`src/rtl/muladd_issue_ctrl.sv`:
```
// Issue sequencer feeding one vector_muladd from activation/weight/bias RAMs and collecting results.
// Build option: define MUL_ISSUE_BUBBLE_EN to insert one idle beat after every end-of-product beat.
module muladd_issue_ctrl #(
    parameter int CPF      = 4,
    parameter int DIN_DW   = 16,
    parameter int WW       = 16,
    parameter int BIAS_DW  = 16,
    parameter int DOUT_DW  = 8,
    parameter int IN_BEATS = 16,
    parameter int OUT_NUM  = 10,
    parameter int DIN_AW   = 4,
    parameter int W_AW     = 8,
    parameter int B_AW     = 4,
    parameter int PIPE_LAT = 6
) (
    input  logic                  clk_i,
    input  logic                  rst_i,
    input  logic                  start_i,
    output logic                  busy_o,
    output logic                  done_o,
    output logic                  din_rd_en_o,
    output logic [DIN_AW-1:0]     din_rd_addr_o,
    input  logic [DIN_DW*CPF-1:0] din_rd_data_i,
    output logic                  w_rd_en_o,
    output logic [W_AW-1:0]       w_rd_addr_o,
    input  logic [WW*CPF-1:0]     w_rd_data_i,
    output logic                  b_rd_en_o,
    output logic [B_AW-1:0]       b_rd_addr_o,
    input  logic [BIAS_DW-1:0]    b_rd_data_i,
    output logic                  op_din_en_o,
    output logic                  op_din_eop_o,
    output logic [DIN_DW*CPF-1:0] op_din_o,
    output logic [WW*CPF-1:0]     op_weight_o,
    output logic [BIAS_DW-1:0]    op_bias_o,
    input  logic [DOUT_DW-1:0]    op_dout_i,
    output logic                  res_valid_o,
    output logic [B_AW-1:0]       res_addr_o,
    output logic [DOUT_DW-1:0]    res_data_o,
    output logic [1:0]            dbg_state_o
);

    typedef enum logic [1:0] {
        S_IDLE  = 2'd0,
        S_ISSUE = 2'd1,
        S_DRAIN = 2'd2,
        S_DONE  = 2'd3
    } state_t;

    localparam logic [DIN_AW-1:0] LAST_BEAT   = DIN_AW'(IN_BEATS - 1);
    localparam logic [B_AW-1:0]   LAST_NEURON = B_AW'(OUT_NUM - 1);
    localparam bit                SINGLE_BEAT = (IN_BEATS == 1);
`ifdef MUL_ISSUE_BUBBLE_EN
    localparam bit                BUBBLE_EN   = 1'b1;
`else
    localparam bit                BUBBLE_EN   = 1'b0;
`endif

    state_t                state_q;
    logic                  busy_q;
    logic                  done_q;
    logic                  din_rd_en_q;
    logic                  w_rd_en_q;
    logic                  b_rd_en_q;
    logic                  bubble_q;
    logic [DIN_AW-1:0]     beat_q;
    logic [B_AW-1:0]       neuron_q;
    logic [W_AW-1:0]       w_addr_q;
    logic                  op_din_en_q;
    logic                  op_din_eop_q;
    logic [PIPE_LAT-1:0]   eop_dly_q;
    logic [B_AW-1:0]       res_cnt_q;
    logic                  res_hit;

    // The muladd stream has no backpressure: op_din_en_o alone qualifies a beat,
    // and op_dout_i is taken exactly PIPE_LAT cycles after each op_din_eop_o.
    assign res_hit = eop_dly_q[PIPE_LAT-1];

    // Counters hold the (neuron, beat) being read this cycle; rd_en is low only in a bubble.
    always_ff @(posedge clk_i or posedge rst_i) begin
        if (rst_i) begin
            state_q     <= S_IDLE;
            busy_q      <= 1'b0;
            done_q      <= 1'b0;
            din_rd_en_q <= 1'b0;
            w_rd_en_q   <= 1'b0;
            b_rd_en_q   <= 1'b0;
            bubble_q    <= 1'b0;
            beat_q      <= '0;
            neuron_q    <= '0;
            w_addr_q    <= '0;
        end else begin
            case (state_q)
                S_IDLE: begin
                    if (start_i) begin
                        state_q     <= S_ISSUE;
                        busy_q      <= 1'b1;
                        din_rd_en_q <= 1'b1;
                        w_rd_en_q   <= 1'b1;
                        b_rd_en_q   <= SINGLE_BEAT;
                        bubble_q    <= 1'b0;
                        beat_q      <= '0;
                        neuron_q    <= '0;
                        w_addr_q    <= '0;
                    end
                end
                S_ISSUE: begin
                    if (bubble_q) begin
                        bubble_q    <= 1'b0;
                        din_rd_en_q <= 1'b1;
                        w_rd_en_q   <= 1'b1;
                        b_rd_en_q   <= SINGLE_BEAT;
                    end else if (beat_q == LAST_BEAT) begin
                        if (neuron_q == LAST_NEURON) begin
                            state_q     <= S_DRAIN;
                            din_rd_en_q <= 1'b0;
                            w_rd_en_q   <= 1'b0;
                            b_rd_en_q   <= 1'b0;
                        end else begin
                            beat_q      <= '0;
                            neuron_q    <= neuron_q + B_AW'(1);
                            w_addr_q    <= w_addr_q + W_AW'(1);
                            din_rd_en_q <= !BUBBLE_EN;
                            w_rd_en_q   <= !BUBBLE_EN;
                            b_rd_en_q   <= SINGLE_BEAT && !BUBBLE_EN;
                            bubble_q    <= BUBBLE_EN;
                        end
                    end else begin
                        beat_q    <= beat_q + DIN_AW'(1);
                        w_addr_q  <= w_addr_q + W_AW'(1);
                        b_rd_en_q <= (beat_q + DIN_AW'(1) == LAST_BEAT);
                    end
                end
                S_DRAIN: begin
                    if (res_hit && (res_cnt_q == LAST_NEURON)) begin
                        state_q <= S_DONE;
                        done_q  <= 1'b1;
                    end
                end
                S_DONE: begin
                    state_q  <= S_IDLE;
                    done_q   <= 1'b0;
                    busy_q   <= 1'b0;
                    beat_q   <= '0;
                    neuron_q <= '0;
                    w_addr_q <= '0;
                end
                default: state_q <= S_IDLE;
            endcase
        end
    end

    // Stream flags trail the read strobes by one cycle so they line up with RAM data.
    always_ff @(posedge clk_i or posedge rst_i) begin
        if (rst_i) begin
            op_din_en_q  <= 1'b0;
            op_din_eop_q <= 1'b0;
            eop_dly_q    <= '0;
            res_cnt_q    <= '0;
        end else begin
            op_din_en_q  <= din_rd_en_q;
            op_din_eop_q <= din_rd_en_q && (beat_q == LAST_BEAT);
            eop_dly_q[0] <= op_din_eop_q;
            for (int i = 1; i < PIPE_LAT; i++) begin
                eop_dly_q[i] <= eop_dly_q[i-1];
            end
            if ((state_q == S_IDLE) && start_i) begin
                res_cnt_q <= '0;
            end else if (res_hit) begin
                res_cnt_q <= res_cnt_q + B_AW'(1);
            end
        end
    end

    assign busy_o        = busy_q;
    assign done_o        = done_q;
    assign din_rd_en_o   = din_rd_en_q;
    assign din_rd_addr_o = beat_q;
    assign w_rd_en_o     = w_rd_en_q;
    assign w_rd_addr_o   = w_addr_q;
    assign b_rd_en_o     = b_rd_en_q;
    assign b_rd_addr_o   = neuron_q;
    assign op_din_en_o   = op_din_en_q;
    assign op_din_eop_o  = op_din_eop_q;
    assign op_din_o      = din_rd_data_i;
    assign op_weight_o   = w_rd_data_i;
    assign op_bias_o     = b_rd_data_i;
    assign res_valid_o   = res_hit;
    assign res_addr_o    = res_cnt_q;
    assign res_data_o    = res_hit ? op_dout_i : '0;
    assign dbg_state_o   = state_q;

endmodule
```
`config.mk`:
```
export PLATFORM = ihp-sg13g2
export DESIGN_NAME = muladd_issue_ctrl
export DESIGN_NICKNAME = d
export VERILOG_FILES = /design/src/rtl/muladd_issue_ctrl.sv
export SDC_FILE = /design/constraint.sdc
export NUM_CORES = 1
export LEC_CHECK = 0
export CAP_MARGIN = 15
export CORE_AREA = 24 24 92 144
export DETAILED_ROUTE_END_ITERATION = 8
export DIE_AREA = 0 0 116 168
export DONT_BUFFER_PORTS = 1
export PLACE_DENSITY = 0.74
export SLEW_MARGIN = 20
export SYNTH_ARGS = -nofsm -noshare
export SYNTH_HDL_FRONTEND = slang
export SYNTH_SLANG_ARGS = --single-unit
```
`constraint.sdc`:
```
create_clock -name clk_i -period 1.3 [get_ports clk_i]
set_input_delay 0.195 -clock clk_i [delete_from_list [all_inputs] [get_ports clk_i]]
set_output_delay 0.195 -clock clk_i [all_outputs]
set_load 0.03 [all_outputs]
```
# ---- Word-level counts from Yosys, hierarchy flattened
# Cells that the tools add are included.
dict set report totals {
  ram_bits 0
  ff_bits 35
  mem_count 0
  rom_bits 0
  inputBits 155
  latch_bits 0
  wordCells 84
  output_inout_bits 182
}
dict set report classes {
  n_mux 36
  div 0
  n_bitwise 0
  n_addsub 4
  magnitude_cmp 0
  multipliers 0
  reduce_logical 16
  eq_ne 15
  n_shift 0
}
# cell n
set ops {}
lappend ops {{8-bit two-way mux} 5}
lappend ops {{4-bit two-way mux} 9}
lappend ops {{4-bit one-hot mux with 3 select lines} 2}
lappend ops {{8-bit one-hot mux with 3 select lines} 1}
lappend ops {{4-bit == test (second input constant)} 4}
lappend ops {{4-bit by 1-bit adder with 4-bit output (second input constant)} 3}
lappend ops {{2-bit inequality test (second input constant)} 6}
lappend ops {{2-bit two-way mux} 5}
lappend ops {{1-bit one-hot mux with 2 select lines} 5}
lappend ops {{5-bit AND reduction} 2}
lappend ops {{8-bit by 1-bit adder with 8-bit output (second input constant)} 1}
lappend ops {{1-bit two-way mux} 8}
lappend ops {{2-bit one-hot mux with 4 select lines} 1}
lappend ops {{2-bit nonzero test} 4}
lappend ops {{3-bit inequality test (second input constant)} 2}
lappend ops {{2-bit AND reduction} 3}
lappend ops {{2-bit == test (second input constant)} 2}
lappend ops {{4-bit AND reduction} 1}
lappend ops {{1-bit logical AND} 3}
lappend ops {{3-bit AND reduction} 1}
lappend ops {{3-bit nonzero test} 1}
lappend ops {{2-bit by 1-bit == test with 1-bit output (second input constant)} 1}
lappend ops {{2-bit logical NOT} 1}

# ---- Longest topological paths before layout
# Gate-level depths: netlist of the first run.
dict set report logic_depth {
  word_depth 5
  depth_mapped 6
  mapped_depth_nobuf 4
}

# ---- Worst setup path before layout of the first run
# No wires, ideal clock.
dict set report synth_path {
  path_kind {flip-flop to flip-flop}
  from {register beat_q[0] (netlist: din_rd_addr_o[0])}
  to {register w_addr_q[6] (netlist: w_rd_addr_o[6])}
  synth_period_minus_slack_ps 1205
  setup_ps 118
  slack_ps 95
  arrival_time_ps 1086
  n_path_buf 1
  required_ps 1182
  path_stages_with_launch 6
  path_cell_list {dfrbpq_1 -> nand4_1 -> nor4_2 -> buf_8 -> nor4_2 -> mux2_1}
}
dict set report synth_between {
  elab_chain_len 4
  elab_cells_between_ends 6
  cone_classes {eq/ne (2); mux (3); reduce/logical (1)}
}
# element line_no
set synth_rtl {}
lappend synth_rtl {{start: declaration} 65} ;# logic [DIN_AW-1:0] beat_q;
lappend synth_rtl {{start signal: assignment} 128} ;# beat_q <= beat_q + DIN_AW'(1);
lappend synth_rtl {{4-bit == test *} 112} ;# end else if (beat_q == LAST_BEAT) begin
lappend synth_rtl {{8-bit two-way mux} 112}
lappend synth_rtl {{8-bit two-way mux} 107} ;# if (bubble_q) begin
lappend synth_rtl {{8-bit one-hot mux with 3 select lines} 92} ;# case (state_q)
lappend synth_rtl {{end signal: assignment} 121} ;# w_addr_q <= w_addr_q + W_AW'(1);
lappend synth_rtl {{end signal: assignment} 129} ;# w_addr_q <= w_addr_q + W_AW'(1);
lappend synth_rtl {{end: declaration} 67} ;# logic [W_AW-1:0] w_addr_q;
# Every way passes the cells marked *; elsewhere a longest branch is shown, timed or not. The select of a mux whose other input is x is not followed.
# A chain may end at the register's enable or synchronous reset.

# ---- Worst setup path after layout of the first run
dict set report layout_path {
  from {register beat_q[3] (netlist: din_rd_addr_o[3])}
  to {register w_addr_q[1] (netlist: w_rd_addr_o[1])}
}
# The elaborated chain is that of the path after synthesis.

==> qor.csv, run 1 <==
stage,metric,value,unit
clock_network,clock sinks,34,
grt,GR Layer Usage Metal2,15.1,%
yosys,syn avg cell area,12.7,um2
sta,Clock Skew,0.00549,ns
sta,Slew Limit Fails,0,
floorplan,Tapcells,0,
run,# Max-Cap Violations,0,
routing,DRC viols,0,
critical_path,slowest CP cell,nor4_2,
routing,DR vias,1629,
sta,RSZ-0062 raised after global routing,no,
layout,P&R area growth vs syn,-17.7,%
clock_network,clock-pin slew on the worst setup and hold paths,0.04,ns
grt,largest net degree at the start of global routing,9,
critical_path,crit start category,flop,
clock_network,number of setup buffers added after CTS,0,
clock_network,CTS max path bufs,2,
grt,GRT Resource Usage Total,6.20,%
yosys,Unique masters post-synth,29,
layout,nets,370,
clock_network,Skew-Pair Late Insertion Delay,0.22,ns
critical_path,crit-path cells,"nand4_1, nor4_2, buf_1, nor3_1, o21ai_1",
yosys,Synth top area share,40.3,%
clock_network,root buffer cell,buf_4,
floorplan,# rows,31,
routing,Final ANT Viol Nets,0,
clock_network,CTS tree,built,
yosys,Commonest cells post-synth,"buf_1, dfrbpq_1, o21ai_1, a21oi_1, and2_1",
layout,fill count,515,
placement,I/O Buffers,0,
floorplan,Die ar.,0.0195,mm2
grt,Metal3 Use GR,7.89,%
sta,FMAX,0.853,GHz
yosys,Post-Syn Nets,480,
yosys,Post-Synthesis Cells,325,
critical_path,top cell family by delay on the critical path,simple AND/OR/NAND/NOR gates,
critical_path,Critical Path Sink Type,flop,
routing,Metal4 WL post-DR,1110,um
routing,Metal2 Wirelength,4250,um
routing,vias per cell,7.44,
power_and_ir_drop,Lkg Pwr,289,nW
routing,wire length per cell after detailed routing,40.4,um
routing,Metal3 wire len,3490,um
status,status,finished clean,
yosys,top cells by area in the synthesized netlist,"dfrbpq_1, buf_1, o21ai_1",
routing,DRT iter0 DRCs,123,
critical_path,Crit Path Max Fanout,6,
layout,share of cells above drive strength 1,7.31,%
critical_path,Worst Path Buf+Inv,1,
placement,Placer Congestion,0.585,
critical_path,worst endpoint required time,1.40,ns
critical_path,critical path depth in cells,5,
sta,Slew @ Worst Pin,0.339,ns
yosys,#FFs+latches synth,34,
placement,Final HPWL DP,7160,um
critical_path,crit-path max cell delay,0.32,ns
floorplan,die height,168,um
layout,fin util,42.9,%
hold_path,worst min-delay path category,in -> reg,
clock_network,H-tree levels,3,
critical_path,R2R depth,5,
floorplan,chip width,116,um
grt,global routing Metal4 resource utilization,3.20,%
yosys,Synth area leader,dfrbpq_1,
sta,Final Hold Viols,0,
power_and_ir_drop,PD cells,878,mW/mm2
sta,fin crit period,1.17,ns
grt,first-pass GRT wire length,12500,um
power_and_ir_drop,Max VDD drop,4290,uV
critical_path,CP arrival,1.27,ns
critical_path,critical path class,reg -> reg,
routing,DR pass1 iterations,4,
grt,initial antenna violation count,0,
sta,max_slew headroom,86.5,%
grt,vias in the first global route,1670,
sta,Tcrit/Tclk final,90.2,%
floorplan,core footprint,0.00793,mm2
floorplan,I/O Pins,337,
grt,Congestion Overflow GR,0,
grt,GR peak layer,Metal2,
yosys,sequential area share after synthesis,40.3,%
clock_network,hold-fix buffers at CTS,0,
sta,Final Setup Violations,0,
hold_path,worst hold path cell count,2,
yosys,"count leader, synth",buf_1,
clock_network,post_cts resized,0,
layout,Ant. Diodes,0,
yosys,Yosys warning total,1,
yosys,predominant post-synthesis flop cell,dfrbpq_1,
sta,max-fanout violation count,0,
routing,final WL,8840,um
clock_network,CTS buffer count,9,
yosys,synthesized cell area,0.00413,mm2
floorplan,Starting Density,52.1,%
sta,setup TNS,0,ns
-- state kept, by name, summed over array words and instances, names as in the netlist --
signal and cells:
busy_o 1, w_rd_addr_o 8, eop_dly_q 6, op_din_en_o 1, b_rd_en_o 1, done_o 1, w_rd_en_o 1, din_rd_addr_o 4
res_addr_o 4, b_rd_addr_o 4, op_din_eop_o 1, dbg_state_o 2
-- worst register-to-register path: stages (launching register included) --
cell	delay, ns
dfrbpq_1	0.20
nand4_1	0.19
nor4_2	0.32
buf_1	0.17
nor3_1	0.06
o21ai_1	0.10
-- cells by family after synthesis --
logic type	after synthesis	synth area share, %
buf+inv	169	29.6
flops	34	40.3
mux	4	1.76
xor+xnor	5	1.76
compound gates	36	8.17
simple gates	77	18.4
-- final timing paths --
check	from	to	slack, ns
worst min register to register	eop_dly_q[4]	eop_dly_q[5]	0.20
worst max-delay path	din_rd_addr_o[3]	w_rd_addr_o[1]	0.13
min in group asynchronous	rst_i	b_rd_en_o	0.21
max in group asynchronous	rst_i	busy_o	0.72
worst min-delay path	start_i	dbg_state_o[0]	0.10
worst max register to register	din_rd_addr_o[3]	w_rd_addr_o[1]	0.13
-- final cells by class --
cell class	instances	area (um2)	area share, %
flip-flops and latches	34	1670	49.0
clock buffers	9	131	3.84
clock inverters	6	32.7	0.960
multi-input cells	122	1240	36.5
inverters	13	70.8	2.08
repair buffers	35	261	7.68
-- report_power, final --
group	switching, mW	internal [mW]
registers	0.0981	1.60
logic	0.537	0.232
clock network	0.251	0.267
total	0.886	2.10
-- per-stage QoR --
step	total power [mW]	setup slack, ns	instances	hold WS (ns)	instance area, um2
2_1_floorplan	2.56	0.0953	325	0.184	4130
3_3_place_gp	2.47	0.174	204	0.186	3240
3_5_place_dp	2.49	0.133	204	0.184	3240
4_1_cts	3.02	0.114	219	0.0878	3400
5_1_grt	3.15	0.0133	219	0.0844	3400
6_report	2.99	0.127	219	0.105	3400
-- layer usage --
metal | part of all wire (%) | up-vias
Metal5 | 0 | -
Metal4 | 13 | 0
Metal3 | 39 | 128
Metal2 | 48 | 774
Metal1 | - | 727
-- cells in the final DEF (no fill, tap or decap), drive strengths merged --
cell and n:
and2 15, buf 44, xnor2 1, or2 3, xor2 4, nand2 7, nand4 8, nor3 4
nand3b 1, nor2 13, and3 1, or3 1, and4 3, nor4 4, nand3 9, a21oi 15
a22oi 2, or4 4, a21o 2, inv 19, mux2 4, nand2b 2, nor2b 2, o21ai 17
dfrbpq 34
Note: power is estimated with default switching activity, not from simulation.
==> run 2: changes to the inputs <==
Settings changed: ABC_AREA from default to 1, CORE_AREA 24 24 92 144 to 24 24 90 141, CTS_BUF_LIST from default to sg13g2_buf_4 sg13g2_buf_8, DIE_AREA 0 0 116 168 to 0 0 114 165, PLACE_DENSITY 0.74 to 0.75, REMOVE_ABC_BUFFERS from default to 1.
==> run 2 against run 1 <==
- via count fell by 1.7%
- hold slack improved by 0.0030 ns
- clock power fell by 2%
- critical endpoint is now res_data_o[5]
- largest power group unchanged
==> qor.csv, run 2 <==
stage,metric,value,unit
status,status,finished clean,
sta,RSZ-0062 raised after global routing,no,
routing,DR vias,1601,
routing,DR pass1 iterations,4,
routing,Metal4 WL post-DR,3100,um
sta,Slew Limit Fails,0,
floorplan,Die ar.,0.0188,mm2
sta,Final Setup Violations,0,
yosys,Synth top area share,42.5,%
routing,Metal3 wire len,8660,um
critical_path,critical path class,reg -> out,
routing,Final ANT Viol Nets,0,
floorplan,# rows,30,
layout,Ant. Diodes,0,
layout,P&R area growth vs syn,-19.1,%
routing,Metal2 Wirelength,6930,um
placement,Final HPWL DP,16700,um
routing,vias per cell,7.45,
floorplan,die height,165,um
critical_path,crit-path cells,"buf_1, nand2_1, inv_1",
clock_network,CTS tree,built,
sta,max_slew headroom,86.3,%
run,# Max-Cap Violations,0,
hold_path,worst min-delay path category,in -> reg,
power_and_ir_drop,PD cells,1220,mW/mm2
clock_network,clock-pin slew on the worst setup and hold paths,0.04,ns
routing,final WL,19200,um
yosys,top cells by area in the synthesized netlist,"dfrbpq_1, buf_1, nand2_1",
yosys,Post-Synthesis Cells,323,
yosys,sequential area share after synthesis,42.5,%
layout,"commonest non-fill, non-tap cell in the layout",inv_1,
placement,I/O Buffers,0,
clock_network,hold-fix buffers at CTS,0,
sta,Final Hold Viols,0,
sta,FMAX,0.887,GHz
clock_network,clock sinks,34,
yosys,synthesized cell area,0.00392,mm2
critical_path,Crit Path Max Fanout,7,
floorplan,chip width,114,um
power_and_ir_drop,Power Total,3.88,mW
critical_path,slowest CP cell,buf_1,
sta,hold_ws,0.108,ns
critical_path,worst endpoint required time,1.11,ns
routing,DRT iter0 DRCs,88,
yosys,Yosys warning total,1,
sta,fin crit period,1.13,ns
sta,Tcrit/Tclk final,86.7,%
sta,setup TNS,0,ns
clock_network,CTS max path bufs,2,
sta,Slew @ Worst Pin,0.342,ns
clock_network,number of setup buffers added after CTS,0,
yosys,predominant post-synthesis flop cell,dfrbpq_1,
yosys,Unique masters post-synth,24,
yosys,Synth area leader,dfrbpq_1,
routing,wire length per cell after detailed routing,89.2,um
routing,DRC viols,0,
placement,Placer Congestion,0.626,
critical_path,CP arrival,0.93,ns
yosys,syn avg cell area,12.1,um2
grt,vias in the first global route,1537,
yosys,"count leader, synth",buf_1,
sta,Clock Skew,0.00368,ns
clock_network,CTS buffer count,9,
floorplan,Tapcells,0,
layout,number of flip-flops under the largest register name,8,
layout,final std cells w/o fill,215,
grt,initial antenna violation count,0,
layout,"commonest non-fill, non-tap cells in the layout","inv_1, dfrbpq_1, buf_1",
critical_path,crit start category,flop,
grt,Congestion Overflow GR,0,
layout,share of cells above drive strength 1,8.84,%
clock_network,root buffer cell,buf_4,
power_and_ir_drop,Lkg Pwr,278,nW
grt,GRT Resource Usage Total,13.7,%
floorplan,core footprint,0.00746,mm2
layout,nets,366,
clock_network,post_cts resized,0,
power_and_ir_drop,Max VDD drop,7360,uV
critical_path,crit-path max cell delay,0.24,ns
grt,largest net degree at the start of global routing,9,
clock_network,H-tree levels,3,
floorplan,Starting Density,52.6,%
floorplan,I/O Pins,337,
grt,first-pass GRT wire length,22300,um
sta,max-fanout violation count,0,
yosys,Commonest cells post-synth,"buf_1, dfrbpq_1, inv_1, nand2_1, o21ai_1",
yosys,#FFs+latches synth,34,
critical_path,Critical Path Sink Type,output port,
placement,DP Cell Count,200,
clock_network,Skew-Pair Late Insertion Delay,0.22,ns
==> run 2: cell count changes after synthesis, moves of 4 or more <==
| cell | before | now |
|---|---|---|
| nor3_1 | 4 | 9 |
| nand2_1 | 7 | 23 |
| inv_1 | 13 | 29 |
| or4_1 | 4 | 0 |
| buf_1 | 152 | 145 |
| and2_1 | 15 | 2 |
| xor2_1 | 4 | 0 |
| nand4_1 | 8 | 3 |
==> run 2: cells by family (layout without fill, tap and decap cells) <==
group           after synthesis  in the layout  share of synthesized area (%)
flops                        34             34                           42.5
buf+inv                     179             71                           32.3
simple gates                 75             75                           16.6
xor+xnor                      1              1                          0.370
mux                           1              1                          0.463
compound gates               33             33                           7.86
==> run 2: worst max-delay path, delay by kind of cell (launching register included) <==
family	cells	cell delay, ns
DFF	1	0.23
buffers and inverters	2	0.39
and+or+nand+nor	1	0.09
==> run 2: path summary, 6_finish.rpt <==
path                       cells past startpoint               end  slack (ns)           start
min                                            2    dbg_state_o[0]        0.11         start_i
max                                            3     res_data_o[5]        0.17    eop_dly_q[5]
max in group asynchronous                      2    w_rd_addr_o[0]        0.75           rst_i
min in group asynchronous                      1  din_rd_addr_o[2]        0.26           rst_i
min reg2reg                                    0      eop_dly_q[4]        0.20    eop_dly_q[3]
max reg2reg                                    8    w_rd_addr_o[6]        0.19  dbg_state_o[1]
==> run 2: where the power goes <==
group	internal, mW	switching, mW	total, mW
Combinational	0.314	0.727	1.04
Clock	0.267	0.243	0.510
Sequential	1.99	0.336	2.33
Total	2.57	1.31	3.88
==> run 2: final cells by class <==
cell class,count,area [um2]
fillers,466,4280
flip-flops and latches,34,1670
multi-input cells,110,991
repair buffers,25,181
inverters,31,172
clock buffers,9,131
clock inverters,6,32.7
==> run 2: metrics by stage <==
| stage | area, um2 | utilization, % | setup slack (ns) |
|---|---|---|---|
| floorplan | 2830 | - | 0.0915 |
| global placement | 3010 | 40.4 | 0.254 |
| detailed placement | 3010 | 40.4 | 0.204 |
| CTS | 3170 | 42.6 | 0.153 |
| global route | 3170 | 42.6 | 0.0551 |
| finish | 3170 | 42.6 | 0.173 |
==> run 2: per-layer routing <==
layer	vias to the layer above	track usage (%)	part of all wire (%)
Metal5	-	1.32	2.5
Metal4	18	10.0	16
Metal2	749	24.3	36
Metal1	674	-	-
Metal3	160	20.4	45
==> run 3: changes to the inputs <==
Settings changed: CTS_BUF_LIST sg13g2_buf_4 sg13g2_buf_8 to sg13g2_buf_8.
==> run 3 against run 2 <==
- hold slack improved by 0.054 ns
- first-iteration DRC count did not move
- clock power up 59%
- non-clock buffer count unchanged
- fmax is 1.9% higher
- critical path depth grew 5
- critical endpoint is now w_rd_addr_o[6]
- largest power group unchanged
==> qor.csv, run 3 (synthesis gave the netlist of run 2 again) <==
stage,metric,value,unit
grt,initial antenna violation count,0,
floorplan,I/O Pins,337,
clock_network,CTS max path bufs,2,
grt,vias in the first global route,1534,
critical_path,slowest CP cell,dfrbpq_1,
routing,Metal4 WL post-DR,2820,um
routing,final WL,19200,um
critical_path,Critical Path Sink Type,flop,
routing,Metal2 Wirelength,7210,um
clock_network,Skew-Pair Late Insertion Delay,0.17,ns
sta,setup TNS,0,ns
sta,Tcrit/Tclk final,85.1,%
layout,number of flip-flops under the largest register name,8,
floorplan,die height,165,um
clock_network,H-tree levels,3,
critical_path,crit-path max cell delay,0.23,ns
clock_network,number of setup buffers added after CTS,0,
grt,first-pass GRT wire length,22300,um
clock_network,clock sinks,34,
placement,Placer Congestion,0.626,
sta,Final Setup Violations,0,
power_and_ir_drop,PD cells,1290,mW/mm2
clock_network,root buffer cell,buf_8,
power_and_ir_drop,combinational power share,24.9,%
power_and_ir_drop,Psw,1.35,mW
floorplan,chip width,114,um
layout,Seq. cell area,0.00167,mm2
clock_network,CTS tree,built,
critical_path,CP arrival,1.15,ns
clock_network,clock-pin slew on the worst setup and hold paths,0.03,ns
power_and_ir_drop,Flop pwr share,55.8,%
clock_network,hold-fix buffers at CTS,0,
status,status,finished clean,
layout,area of the multi-input gates,991,um2
floorplan,Starting Density,52.6,%
critical_path,Crit Path Max Fanout,8,
clock_network,CTS buffer count,9,
sta,Slew Limit Fails,0,
layout,fin util,43.6,%
routing,DRC viols,0,
sta,max-fanout violation count,0,
routing,Final ANT Viol Nets,0,
floorplan,Tapcells,0,
routing,DR pass1 iterations,4,
layout,"commonest non-fill, non-tap cells in the layout","inv_1, dfrbpq_1, buf_1",
sta,fin crit period,1.11,ns
power_and_ir_drop,Max VDD drop,8370,uV
placement,Final HPWL DP,16700,um
floorplan,# rows,30,
floorplan,core footprint,0.00746,mm2
routing,wire length per cell after detailed routing,89.4,um
run,# Max-Cap Violations,0,
power_and_ir_drop,clock power share,19.4,%
sta,RSZ-0062 raised after global routing,no,
sta,Slew @ Worst Pin,0.344,ns
placement,I/O Buffers,0,
grt,Congestion Overflow GR,0,
layout,Ant. Diodes,0,
critical_path,critical path class,reg -> reg,
floorplan,Die ar.,0.0188,mm2
critical_path,worst endpoint required time,1.34,ns
critical_path,crit-path cells,"inv_1, nor2_1, nor2_1, nand2_2, nand2_2, buf_1, nand3_1, o21ai_1",
critical_path,crit start category,flop,
routing,DRT iter0 DRCs,88,
layout,fill count,459,
grt,largest net degree at the start of global routing,9,
layout,"commonest non-fill, non-tap cell in the layout",inv_1,
power_and_ir_drop,Lkg Pwr,276,nW
power_and_ir_drop,Switching Share,32.3,%
sta,Clock Skew,0.00252,ns
hold_path,worst min-delay path category,in -> reg,
clock_network,post_cts resized,0,
grt,GRT Resource Usage Total,13.7,%
routing,Metal3 wire len,8690,um
layout,P&R area growth vs syn,-17.0,%
power_and_ir_drop,Internal,2.83,mW
sta,FMAX,0.904,GHz
placement,dpl cell area,0.00301,mm2
layout,share of cells above drive strength 1,8.84,%
layout,Final Cell Area,0.00326,mm2
layout,nets,366,
sta,max_slew headroom,86.3,%
routing,vias per cell,7.48,
sta,Final Hold Viols,0,
routing,DR vias,1608,
run 3: cell count changes in the layout (fill, tap and decap cells not counted):
cell / delta
buf_8: +9
buf_4: -9
run 3: power by group through the flow:
stage          clock network [mW]  registers, mW  logic [mW]
5_1_grt                     0.869           2.38        1.17
3_5_place_dp                    0           2.35        1.06
6_report                    0.811           2.33        1.04
4_1_cts                     0.824           2.34        1.05
2_1_floorplan                   0           2.53       0.544
3_3_place_gp                    0           2.35        1.03
run 3: through the flow:
stage          total power [mW]  worst slack [ns]  cells  hold WS, ns
2_1_floorplan              3.07            0.0915    175        0.184
3_3_place_gp               3.38             0.254    200        0.185
3_5_place_dp               3.41             0.204    200        0.187
4_1_cts                    4.22             0.197    215        0.153
5_1_grt                    4.42            0.0653    215        0.154
6_report                   4.19             0.194    215        0.161
run 3: cell type report:
cell class,instances,share of cell area (%)
sequential,34,51.2
timing repair buffer,25,5.57
multi-input combinational,110,30.4
inverter,31,5.30
clock inverter,6,1.00
clock buffer,9,6.52
run 3: routing by layer:
layer   share of wire (%)  vias to the layer above  track usage (%)
Metal5                2.6                        -             1.32
Metal4                 15                       24             9.94
Metal3                 45                      152             20.6
Metal2                 38                      755             24.2
Metal1                  -                      677                -
run 3: critical path, delay by kind of cell, from the launching register on:
kind,cells,cell delay (ns)
flops,1,0.23
buf+inv,2,0.22
compound gates,1,0.05
simple gates,5,0.48
run 3: path summary, 6_finish.rpt:
path	cells after the start	start	end	slack, ns
worst max-delay path	8	dbg_state_o[1]	w_rd_addr_o[6]	0.19
worst min register to register	0	eop_dly_q[3]	eop_dly_q[4]	0.19
worst max register to register	8	dbg_state_o[1]	w_rd_addr_o[6]	0.19
min in group asynchronous	1	rst_i	din_rd_addr_o[3]	0.31
max in group asynchronous	2	rst_i	w_rd_addr_o[2]	0.70
worst min-delay path	2	start_i	dbg_state_o[0]	0.16
